--- config.mk ---
export PLATFORM = ihp-sg13g2
export DESIGN_NAME = j2_io_input_port
export DESIGN_NICKNAME = d
export VERILOG_FILES = /design/src/rtl/j2_io_input_port.sv
export SDC_FILE = /design/constraint.sdc
export NUM_CORES = 1
export LEC_CHECK = 0
export ABC_CLOCK_PERIOD_IN_PS = 970
export BUFFER_PORTS_ARGS = -buffer_cell sg13g2_buf_2
export CORE_MARGIN = 18
export CORE_UTILIZATION = 53
export CTS_CLUSTER_DIAMETER = 120
export CTS_CLUSTER_SIZE = 5
export DETAILED_ROUTE_END_ITERATION = 16
export MAX_ROUTING_LAYER = Metal4
export PLACE_DENSITY = 0.78
export SETUP_SLACK_MARGIN = 0.3
export SLEW_MARGIN = 20
export SYNTH_ARGS = -nofsm -noshare
export SYNTH_HDL_FRONTEND = slang
export SYNTH_SLANG_ARGS = --single-unit
--- constraint.sdc ---
create_clock -name clock -period 0.97 [get_ports clock]
set_input_delay 0 -clock clock [delete_from_list [all_inputs] [get_ports clock]]
set_output_delay 0 -clock clock [all_outputs]
set_load 0.03 [all_outputs]
--- src/rtl/j2_io_input_port.sv ---
// j2_io_input_port
// Read-side I/O responder for the j2 core. Board inputs pass through a
// two-flop synchroniser and a per-bit debounce counter. Rising edges of the
// debounced level are latched as sticky events. Three registers (STATUS,
// EVENTS, INFO) are exposed at BASE_ADDR..BASE_ADDR+2. EVENTS clears on read
// and accepts write-one-to-clear. A new edge always beats a simultaneous
// clear, so no event is ever dropped.

`ifndef WIDTH
`define WIDTH 16
`endif

module j2_io_input_port #(
  parameter int          N_INPUTS        = 4,
  parameter int          DEBOUNCE_CYCLES = 100000,
  parameter logic [15:0] BASE_ADDR       = 16'h0010
) (
  input  logic                clock,
  input  logic                active_low_reset,
  input  logic [N_INPUTS-1:0] pins,
  input  logic [15:0]         io_address,
  input  logic                io_read_enable,
  input  logic                io_write_enable,
  input  logic [`WIDTH-1:0]   data_out,
  output logic [`WIDTH-1:0]   io_data_in,
  output logic                event_pending
);

  // The counter only has to reach DEBOUNCE_CYCLES-1 before it is cleared, so
  // $clog2 bits are enough and it can never wrap.
  localparam int                CNT_W   = $clog2(DEBOUNCE_CYCLES);
  localparam logic [CNT_W-1:0]  CNT_MAX = CNT_W'(DEBOUNCE_CYCLES - 1);

  localparam logic [15:0] ADDR_STATUS = BASE_ADDR;
  localparam logic [15:0] ADDR_EVENTS = BASE_ADDR + 16'd1;
  localparam logic [15:0] ADDR_INFO   = BASE_ADDR + 16'd2;

  logic [N_INPUTS-1:0]            sync_meta_q, sync_meta_d;
  logic [N_INPUTS-1:0]            sync_q, sync_d;
  logic [N_INPUTS-1:0]            stable_q, stable_d;
  logic [N_INPUTS-1:0]            stable_prev_q, stable_prev_d;
  logic [N_INPUTS-1:0][CNT_W-1:0] cnt_q, cnt_d;
  logic [N_INPUTS-1:0]            events_q, events_d;
  logic [`WIDTH-1:0]              io_data_in_q, io_data_in_d;
  logic                           event_pending_q, event_pending_d;

  logic                hit_status;
  logic                hit_events;
  logic                hit_info;
  logic [`WIDTH-1:0]   read_value;
  logic [N_INPUTS-1:0] rise;
  logic [N_INPUTS-1:0] clr_read;
  logic [N_INPUTS-1:0] clr_write;

  // Only the low N_INPUTS write-data bits reach a register; the rest are
  // folded here so every port bit has a consumer.
  logic unused_data_bits;
  assign unused_data_bits = ^data_out;

  assign hit_status = (io_address == ADDR_STATUS);
  assign hit_events = (io_address == ADDR_EVENTS);
  assign hit_info   = (io_address == ADDR_INFO);

  // Two-flop synchroniser for the raw pins, plus a delayed copy of the
  // debounced level used for rising-edge detection.
  always_comb begin
    sync_meta_d   = pins;
    sync_d        = sync_meta_q;
    stable_prev_d = stable_q;
  end

  // Debounce: a bit must disagree with its stable level for DEBOUNCE_CYCLES
  // consecutive samples before the new level is accepted.
  always_comb begin
    stable_d = stable_q;
    cnt_d    = cnt_q;
    for (int i = 0; i < N_INPUTS; i++) begin
      if (sync_q[i] == stable_q[i]) begin
        cnt_d[i] = '0;
      end else if (cnt_q[i] == CNT_MAX) begin
        stable_d[i] = sync_q[i];
        cnt_d[i]    = '0;
      end else begin
        cnt_d[i] = cnt_q[i] + CNT_W'(1);
      end
    end
  end

  // Register map read mux; unmapped addresses read as zero.
  always_comb begin
    read_value = '0;
    if (hit_status) begin
      read_value[N_INPUTS-1:0] = stable_q;
    end else if (hit_events) begin
      read_value[N_INPUTS-1:0] = events_q;
    end else if (hit_info) begin
      read_value = `WIDTH'(N_INPUTS);
    end
  end

  // Sticky events: clear the bits just returned by a read and the bits
  // written as ones, then OR in new rising edges so a set beats a clear.
  always_comb begin
    rise            = stable_q & ~stable_prev_q;
    clr_read        = (io_read_enable && hit_events) ? events_q : '0;
    clr_write       = (io_write_enable && hit_events) ? data_out[N_INPUTS-1:0] : '0;
    events_d        = (events_q & ~(clr_read | clr_write)) | rise;
    event_pending_d = |events_q;
    io_data_in_d    = io_read_enable ? read_value : io_data_in_q;
  end

  // State registers with synchronous active-low reset; a reset discards any
  // debounce in progress.
  always_ff @(posedge clock) begin
    if (!active_low_reset) begin
      sync_meta_q     <= '0;
      sync_q          <= '0;
      stable_q        <= '0;
      stable_prev_q   <= '0;
      cnt_q           <= '0;
      events_q        <= '0;
      io_data_in_q    <= '0;
      event_pending_q <= 1'b0;
    end else begin
      sync_meta_q     <= sync_meta_d;
      sync_q          <= sync_d;
      stable_q        <= stable_d;
      stable_prev_q   <= stable_prev_d;
      cnt_q           <= cnt_d;
      events_q        <= events_d;
      io_data_in_q    <= io_data_in_d;
      event_pending_q <= event_pending_d;
    end
  end

  assign io_data_in    = io_data_in_q;
  assign event_pending = event_pending_q;

endmodule

==> results of run 1 <==
-- cells in the final DEF (no fill, tap or decap), drive strengths merged --
cell	n
a21oi	14
inv	17
nand2b	3
nand4	24
or3	1
or4	1
buf	189
xor2	21
nand2	24
dfrbpq	93
mux2	4
tielo	12
nor3	14
a21o	11
nor2b	11
and2	27
tiehi	93
nor2	81
xnor2	41
nand3	28
o21ai	9
dlygate4sd3	16
and4	6
or2	1
nor4	22
-- final timing paths --
check	slack (ps)	to	start
min reg2reg	260	sync_q[1]$_SDFF_PN0_	sync_d[1]$_SDFF_PN0_
max	-120	cnt_q[47]$_SDFF_PP0_	cnt_q[34]$_SDFF_PP0_
max reg2reg	-120	cnt_q[47]$_SDFF_PP0_	cnt_q[34]$_SDFF_PP0_
min	30	events_q[3]$_SDFF_PN0_	io_address[5]
-- final cells by class --
class                   instances  area [um^2]
clock buffers                  17          392
clock inverters                 3         16.3
fillers                       619         4020
inverters                      14         76.2
multi-input cells             343         3980
flip-flops and latches         93         4620
tie cells                     105          762
repair buffers                188         2120
-- report_power, final --
group | internal [W] | switching (W) | total [W]
logic | 0.000108 | 0.000153 | 0.000260
registers | 0.00521 | 0.00000708 | 0.00522
clock network | 0.00125 | 0.000915 | 0.00217
total | 0.00657 | 0.00107 | 0.00765
-- flip-flops by register name, indices dropped and copies added, names as in the netlist --
signal         flops
cnt_q             68
event_pending      1
stable_prev_d      4
io_data_in         4
sync_d             4
sync_q             4
events_q           4
stable_prev_q      4
-- cells by family (layout without fill, tap and decap cells) --
| logic type | Yosys count | after routing |
|---|---|---|
| AND/OR/NAND/NOR | 243 | 243 |
| flip-flops | 93 | 93 |
| XOR/XNOR | 62 | 62 |
| buffers and inverters | 61 | 222 |
| AO/OA/AOI/OAI | 34 | 34 |
| multiplexers | 4 | 4 |
| other | 2 | 105 |
-- through the flow --
step                total power [W]  setup slack (ps)
finish                      0.00765              -120
global route                0.00789              -193
CTS                         0.00767             -23.3
detailed placement          0.00546             -73.7
global placement            0.00545             -41.0
floorplan                   0.00541             -73.0
-- worst max-delay path: stages (launching register included) --
cell	delay, ps
dfrbpq_2	190
and4_1	180
nand4_1	140
o21ai_1	220
buf_4	190
nor2_2	50
-- per-layer routing --
| metal | GRT usage, % | vias up | share of wire, % | wire (um) |
|---|---|---|---|---|
| Metal3 | 10.6 | 117 | 40 | 6240 |
| Metal1 | - | 2158 | - | - |
| Metal5 | - | - | 0 | 0 |
| Metal2 | 20.3 | 1772 | 57 | 8930 |
| Metal4 | 0.136 | 0 | 3.5 | 553 |
-- timing repair --
item | in CTS | in global routing
hold buffers | 15 | 1
gates resized for setup | 85 | 76
pin swaps | 63 | 53
hold endpoints to repair | 14 | 2
setup endpoints to repair | 75 | 90
setup buffers | 20 | 21
==> impl_metrics.json, run 1 <==
{
  "fin_crit_ps": 1090,
  "hold_violations": 0,
  "synthXorXnorAreaFrac_pct": 10.3,
  "synth_mux_area_share_pct": 0.830,
  "violations": "fanout limit, setup timing",
  "portBuffers": 32,
  "drtIter0Drc": 196,
  "cts_num_sinks": 93,
  "grt-ovfl-total": 0,
  "synth_comb_area_leader": "simple AND/OR/NAND/NOR gates",
  "slew-limit-headroom_pct": 90.3,
  "die_w_um": 164,
  "fin_cells": 763,
  "avgSynthCellArea_um2": 17.5,
  "synth_top_area_cell": "dfrbpq_1",
  "critPathCaptureType": "flop",
  "tightest_slew_ps": 244,
  "detail-route-antenna-nets": 0,
  "synthSimpleGateAreaFrac_pct": 25.5,
  "antenna_found_initial": 0,
  "vias": 4047,
  "p_leak_nw": 347,
  "place_inst": 686,
  "drv_fanout": 1,
  "grt_pass1_wl_um": 23600,
  "dieArea_um2": 27000,
  "fin_tns_setup_ps": -2810,
  "rsz0062_at_grt": "yes",
  "hp-class": "in2reg",
  "peakVddDrop_uv": 11500,
  "whs_path_depth": 5,
  "netlist.area_leader.share_pct": 52.1,
  "final_nets": 802,
  "cts-root-buf": "buf_4",
  "yosysWarnings": 1,
  "vias_per_cell": 5.30,
  "criticalPathCategory": "reg2reg",
  "hold_slack_ps": 26.1,
  "start_util_pct": 54.7,
  "syn2layout_area_growth_pct": 36.8,
  "setup-violations-final": 45,
  "die-height_um": 164,
  "remaining_drc_errors": 0,
  "finalCritPeriodShare_pct": 112,
  "finalWorstSetupSlack_ps": -120,
  "h-tree-depth": 4,
  "final_area_um2": 12000,
  "cts_tree": "built",
  "yosys_register_bits": 93,
  "drt-pass1-iter-count": 4,
  "gp_congestion": 0.590,
  "powerDensity_nw_per_um2": 639,
  "synth_flop_cell": "dfrbpq_1",
  "timing.final.max_slew_violations": 0,
  "clk_latency_ps": 350,
  "cts_inserted_buffers": 17,
  "clk_pin_slew_ps": 30,
  "crit_fanout": 8,
  "ios": 57,
  "status": "complete, but fails checks",
  "ff2ff_path_depth": 5,
  "num_antenna_cells": 0,
  "synth_cell_types": 29,
  "routed_wl_um": 15700,
  "syn-cell-area_um2": 8750,
  "dpl-instance-area_um2": 10200,
  "synth.most_common_cell": "dfrbpq_1",
  "post_drt_wl_per_cell_um": 20.6,
  "seq_area_frac_synth_pct": 52.1,
  "tap_cells": 0,
  "synth_cells": 499,
  "rows": 33,
  "cts_buffer_depth": 2,
  "drv_cap": 0,
  "cp.required_ps": 1190,
  "grt_pass1_vias": 3961,
  "synth_compound_area_share_pct": 3.98,
  "ys_top_cells_by_area": "dfrbpq_1 52%, xnor2_1 6.8%, nor2_1 6.7%",
  "grt_start_max_net_pins": 17,
  "finClkSkew_ps": 12.6,
  "grt_use_total_pct": 10.4,
  "layout-drive-gt1-share_pct": 31.2,
  "fmax_mhz": 918,
  "worstPathArrival_ps": 1310,
  "dp_hpwl_um": 10000,
  "core_area_um2": 16000,
  "start_kind": "flop",
  "netlist_top_cells_count": "93 x dfrbpq_1, 81 x nor2_1, 41 x xnor2_1",
  "finish.utilization_pct": 74.9
}
Power figures use the tool's default switching activity.
==> run 2, diff against run 1 <==
--- a/config.mk
+++ b/config.mk
@@ -14,6 +14,7 @@
 export DETAILED_ROUTE_END_ITERATION = 16
 export MAX_ROUTING_LAYER = Metal4
 export PLACE_DENSITY = 0.78
+export REMOVE_ABC_BUFFERS = 1
 export SETUP_SLACK_MARGIN = 0.3
 export SLEW_MARGIN = 20
 export SYNTH_ARGS = -nofsm -noshare
==> impl_metrics.json, run 2 (synthesized netlist as in run 1, its figures left out) <==
{
  "final_cell_mix": "93 x tiehi, 74 x buf_1, 68 x buf_2, 53 x dfrbpq_1, 45 x nor2_2",
  "slew-limit-headroom_pct": 91.1,
  "fin_cells": 769,
  "largest_reg_flops": 68,
  "routed_wl_um": 16100,
  "worstPathArrival_ps": 1290,
  "final_area_um2": 11900,
  "vias": 4074,
  "powerDensity_nw_per_um2": 645,
  "fill_cells": 643,
  "cts_inserted_buffers": 17,
  "die_w_um": 164,
  "cp.required_ps": 1190,
  "violations": "fanout limit, setup timing",
  "status": "complete, but fails checks",
  "rsz0062_at_grt": "yes",
  "cts-root-buf": "buf_4",
  "dieArea_um2": 27000,
  "syn2layout_area_growth_pct": 36.2,
  "fin_crit_ps": 1070,
  "cts_num_sinks": 93,
  "start_util_pct": 54.7,
  "gp_congestion": 0.587,
  "final_common_cell": "tiehi",
  "tightest_slew_ps": 224,
  "antenna_found_initial": 0,
  "dpl-instance-area_um2": 9990,
  "post_drt_wl_per_cell_um": 20.9,
  "drtIter0Drc": 202,
  "fmax_mhz": 934,
  "seq_area_um2": 4630,
  "critPathCaptureType": "flop",
  "metal2Wirelength_um": 9410,
  "metal3_wirelength_um": 6020,
  "hold_violations": 0,
  "final_nets": 808,
  "hold_slack_ps": 30.4,
  "p_leak_nw": 343,
  "peakVddDrop_uv": 15500,
  "dp_hpwl_um": 10300,
  "crit_fanout": 3,
  "num_antenna_cells": 0,
  "place_ws_ps": -105,
  "detail-route-antenna-nets": 0,
  "timing.final.max_slew_violations": 0,
  "clk_pin_slew_ps": 40,
  "cts_buffer_depth": 2,
  "clk_latency_ps": 330,
  "tap_cells": 0,
  "remaining_drc_errors": 0,
  "drv_cap": 0,
  "setup-violations-final": 42,
  "grt_pass1_wl_um": 24100,
  "regMostFlops": "cnt_q",
  "fin_tns_setup_ps": -2990,
  "finClkSkew_ps": 4.55,
  "die-height_um": 164,
  "hp-class": "in2reg",
  "layout-drive-gt1-share_pct": 30.8,
  "cts_tree": "built",
  "drt-pass1-iter-count": 4,
  "finalWorstSetupSlack_ps": -101,
  "h-tree-depth": 4,
  "ios": 57,
  "place_inst": 683,
  "rows": 33,
  "grt-ovfl-total": 0,
  "vias_per_cell": 5.30,
  "finalCritPeriodShare_pct": 110,
  "criticalPathCategory": "reg2reg",
  "drv_fanout": 1,
  "grt_use_total_pct": 10.6,
  "portBuffers": 32,
  "wl_metal4_um": 643,
  "core_area_um2": 16000,
  "grt_pass1_vias": 4088,
  "grt_start_max_net_pins": 17,
  "start_kind": "flop",
  "multi_input_area_um2": 3870
}
run 2: cell count changes in the layout (fill, tap and decap cells not counted), sizes merged:
cell	before	now
buf	189	193
dlygate4sd3	16	18
run 2: final cells by class:
type | count | share of cell area [%]
clock buffer | 17 | 3.29
sequential | 93 | 38.8
inverter | 14 | 0.640
timing repair buffer | 194 | 18.2
clock inverter | 3 | 0.137
tie | 105 | 6.40
multi-input combinational | 343 | 32.5
run 2: worst paths after layout:
check                        from                         end  slack [ps]  depth (start not counted)
max          cnt_q[37]$_SDFF_PP0_        cnt_q[45]$_SDFF_PP0_        -100                          6
min                io_read_enable  io_data_in[1]$_SDFFE_PN0P_          30                          5
max reg2reg  cnt_q[37]$_SDFF_PP0_        cnt_q[45]$_SDFF_PP0_        -100                          6
min reg2reg  sync_d[0]$_SDFF_PN0_        sync_q[0]$_SDFF_PN0_         260                          1
run 2: metrics by stage:
step	power, W	utilization, %
floorplan	0.00537	-
global placement	0.00544	62.5
detailed placement	0.00545	62.5
CTS	0.00768	70.2
global route	0.00789	74.5
finish	0.00768	74.5
run 2: what timing repair did:
item | 4_1_cts | 5_1_grt
setup buffers | 24 | 24
endpoints found under the setup margin | 78 | 83
pin swaps | 56 | 62
resized for setup | 85 | 108
cloned | 0 | 0
hold buffers | 17 | 1
endpoints found under the hold margin | 13 | 1
run 2: layer usage:
metal	GRT usage, %	part of all wire (%)	up-vias
Metal1	-	-	2169
Metal2	20.8	59	1792
Metal3	10.8	37	113
Metal4	0.408	4.0	0
Metal5	-	0	-
run 2: power breakdown:
group	total [W]	switching, W	internal (W)
Clock	0.00218	0.000932	0.00125
Combinational	0.000279	0.000160	0.000119
Sequential	0.00522	0.00000549	0.00521
Total	0.00768	0.00110	0.00658
run 2: worst max-delay path, cell delays in order, from the launching register on:
cell      delay (ps)
dfrbpq_2         190
and4_1           190
nand4_1          150
o21ai_1          200
buf_1            120
buf_2             80
nor2_1            30
==> run 3, diff against run 2 <==
--- a/config.mk
+++ b/config.mk
@@ -7,13 +7,15 @@
 export LEC_CHECK = 0
 export ABC_CLOCK_PERIOD_IN_PS = 970
 export BUFFER_PORTS_ARGS = -buffer_cell sg13g2_buf_2
+export CELL_PAD_IN_SITES_DETAIL_PLACEMENT = 2
+export CELL_PAD_IN_SITES_GLOBAL_PLACEMENT = 2
 export CORE_MARGIN = 18
-export CORE_UTILIZATION = 53
+export CORE_UTILIZATION = 36
 export CTS_CLUSTER_DIAMETER = 120
 export CTS_CLUSTER_SIZE = 5
 export DETAILED_ROUTE_END_ITERATION = 16
 export MAX_ROUTING_LAYER = Metal4
-export PLACE_DENSITY = 0.78
+export PLACE_DENSITY_LB_ADDON = 0.1
 export REMOVE_ABC_BUFFERS = 1
 export SETUP_SLACK_MARGIN = 0.3
 export SLEW_MARGIN = 20
==> impl_metrics.json, run 3 (synthesized netlist as in run 1, its figures left out) <==
{
  "status": "complete, but fails checks",
  "violations": "fanout limit, setup timing",
  "largest_reg_flops": 68,
  "cts_num_sinks": 93,
  "cts_buffer_depth": 2,
  "grt_pass1_wl_um": 29600,
  "sw_frac_of_total_pct": 14.8,
  "fin_cells": 778,
  "die_w_um": 192,
  "min_to": "io_data_in[2]$_SDFFE_PN0P_",
  "finalWorstSetupSlack_ps": -75.6,
  "use_metal4_pct": 0.0848,
  "top_usage_layer": "Metal2",
  "cts_tree": "built",
  "vias_per_cell": 5.21,
  "cts-root-buf": "buf_8",
  "place_ws_ps": -162,
  "fmax_mhz": 956,
  "worstHoldStart": "io_address[1]",
  "dieArea_um2": 36800,
  "regMostFlops": "cnt_q",
  "antenna_found_initial": 0,
  "post_drt_wl_per_cell_um": 24.8,
  "grt-ovfl-total": 0,
  "tightest_slew_ps": 259,
  "die-height_um": 192,
  "cp.required_ps": 1150,
  "vias": 4050,
  "ff2ff_path_depth": 6,
  "clk_latency_ps": 300,
  "clockPowerShare_pct": 40.0,
  "peakVddDrop_uv": 18800,
  "start_util_pct": 37.2,
  "r2r-end": "cnt_q[67]$_SDFF_PP0_",
  "worstPathArrival_ps": 1220,
  "cts_inserted_buffers": 17,
  "finClkSkew_ps": 3.96,
  "hold_slack_ps": 35.4,
  "tap_cells": 0,
  "ios": 57,
  "routed_wl_um": 19300,
  "hold_violations": 0,
  "p_int_w": 0.00781,
  "fin_tns_setup_ps": -1720,
  "gr-usage-metal3_pct": 9.84,
  "powerDensity_nw_per_um2": 744,
  "power.switching_w": 0.00136,
  "hp-class": "in2reg",
  "use_metal2_pct": 19.3,
  "drv_cap": 0,
  "seq_area_um2": 4630,
  "critPathCaptureType": "flop",
  "r2r_slack_ps": -80,
  "setup-violations-final": 48,
  "grt_use_total_pct": 9.76,
  "finalCritPeriodShare_pct": 108,
  "start_kind": "flop",
  "slew-limit-headroom_pct": 89.7,
  "num_antenna_cells": 0,
  "fill_cells": 1464,
  "rsz0062_at_grt": "yes",
  "remaining_drc_errors": 0,
  "detail-route-antenna-nets": 0,
  "final_cell_mix": "93 x tiehi, 90 x buf_1, 69 x buf_2, 55 x nor2_2, 54 x dfrbpq_1",
  "grt_start_max_net_pins": 17,
  "dp_hpwl_um": 12400,
  "syn2layout_area_growth_pct": 41.0,
  "gp_congestion": 0.560,
  "final_common_cell": "tiehi",
  "h-tree-depth": 4,
  "multi_input_area_um2": 3960,
  "criticalPathCategory": "reg2reg",
  "r2r_start": "cnt_q[62]$_SDFF_PP0_",
  "total_power_w": 0.00917,
  "whs_path_depth": 4,
  "p_leak_nw": 758,
  "final_nets": 817,
  "fin_crit_ps": 1050,
  "timing.final.max_slew_violations": 0,
  "drt-pass1-iter-count": 4,
  "core_area_um2": 23500,
  "layout-drive-gt1-share_pct": 31.6,
  "seq_power_share_pct": 57.0,
  "rows": 40,
  "drtIter0Drc": 222,
  "power_frac_comb_pct": 3.0,
  "drv_fanout": 1,
  "crit_fanout": 7,
  "place_inst": 687,
  "clk_pin_slew_ps": 30,
  "portBuffers": 32,
  "grt_pass1_vias": 4491
}
==> run 3: cell types whose count changed in the layout (fill, tap and decap cells not counted), moves of 2 or more <==
cell | before | now
nor2_2 | 45 | 55
buf_8 | 41 | 23
buf_16 | 0 | 16
nor4_1 | 7 | 2
buf_4 | 10 | 8
dlygate4sd3_1 | 18 | 13
nor2_1 | 36 | 26
nor4_2 | 15 | 20
buf_1 | 74 | 90
==> run 3: worst max-delay path by stage <==
stage	startpoint	endpoint	slack, ps	cells past startpoint
after CTS	cnt_q[55]$_SDFF_PP0_	cnt_q[67]$_SDFF_PP0_	-40	5
after global placement	cnt_q[62]$_SDFF_PP0_	cnt_q[65]$_SDFF_PP0_	-90	5
final	cnt_q[62]$_SDFF_PP0_	cnt_q[67]$_SDFF_PP0_	-80	6
after global routing	cnt_q[62]$_SDFF_PP0_	cnt_q[66]$_SDFF_PP0_	-170	6
after floorplan	cnt_q[52]$_SDFF_PP0_	cnt_q[52]$_SDFF_PP0_	-210	4
after detailed placement	cnt_q[62]$_SDFF_PP0_	cnt_q[65]$_SDFF_PP0_	-160	5
==> run 3: critical path, cell delays in order, from the launching register on <==
cell,delay [ps]
dfrbpq_2,190
nor4_2,170
nand3_1,150
o21ai_1,160
buf_2,140
buf_8,90
a21oi_2,30
==> run 3: through the flow <==
| stage | instance area, um^2 | util [%] |
|---|---|---|
| final | 12300 | 52.4 |
| after detailed placement | 10000 | 42.7 |
| after CTS | 11900 | 50.6 |
| after global routing | 12300 | 52.4 |
| after floorplan | 8950 | - |
| after global placement | 10000 | 42.7 |
==> run 3: routing by layer <==
| layer | routed length [um] | share of wire, % |
|---|---|---|
| Metal2 | 11900 | 62 |
| Metal3 | 7120 | 37 |
| Metal4 | 295 | 1.5 |
| Metal5 | 0 | 0 |
==> run 3: power groups by stage <==
stage / Clock [W] / Combinational, W / Sequential (W)
CTS: 0.00374 / 0.000257 / 0.00522
detailed placement: 0 / 0.000197 / 0.00526
global placement: 0 / 0.000193 / 0.00526
finish: 0.00367 / 0.000271 / 0.00523
floorplan: 0 / 0.000103 / 0.00526
global route: 0.00390 / 0.000302 / 0.00522
==> run 3: layout make-up <==
class	count	area share, %
Sequential cell	93	37.5
Multi-Input combinational cell	343	32.1
Inverter	14	0.618
Clock inverter	3	0.132
Clock buffer	17	6.08
Tie cell	105	6.18
Timing Repair Buffer	203	17.4
==> run 3: what timing repair did <==
item                                    CTS  global route
endpoints found under the setup margin   79            82
endpoints found under the hold margin    12             0
hold buffers                             14             0
gates resized for setup                 130            65
setup buffers                            35            22
gates cloned                              0             0
pin swaps                                86            44
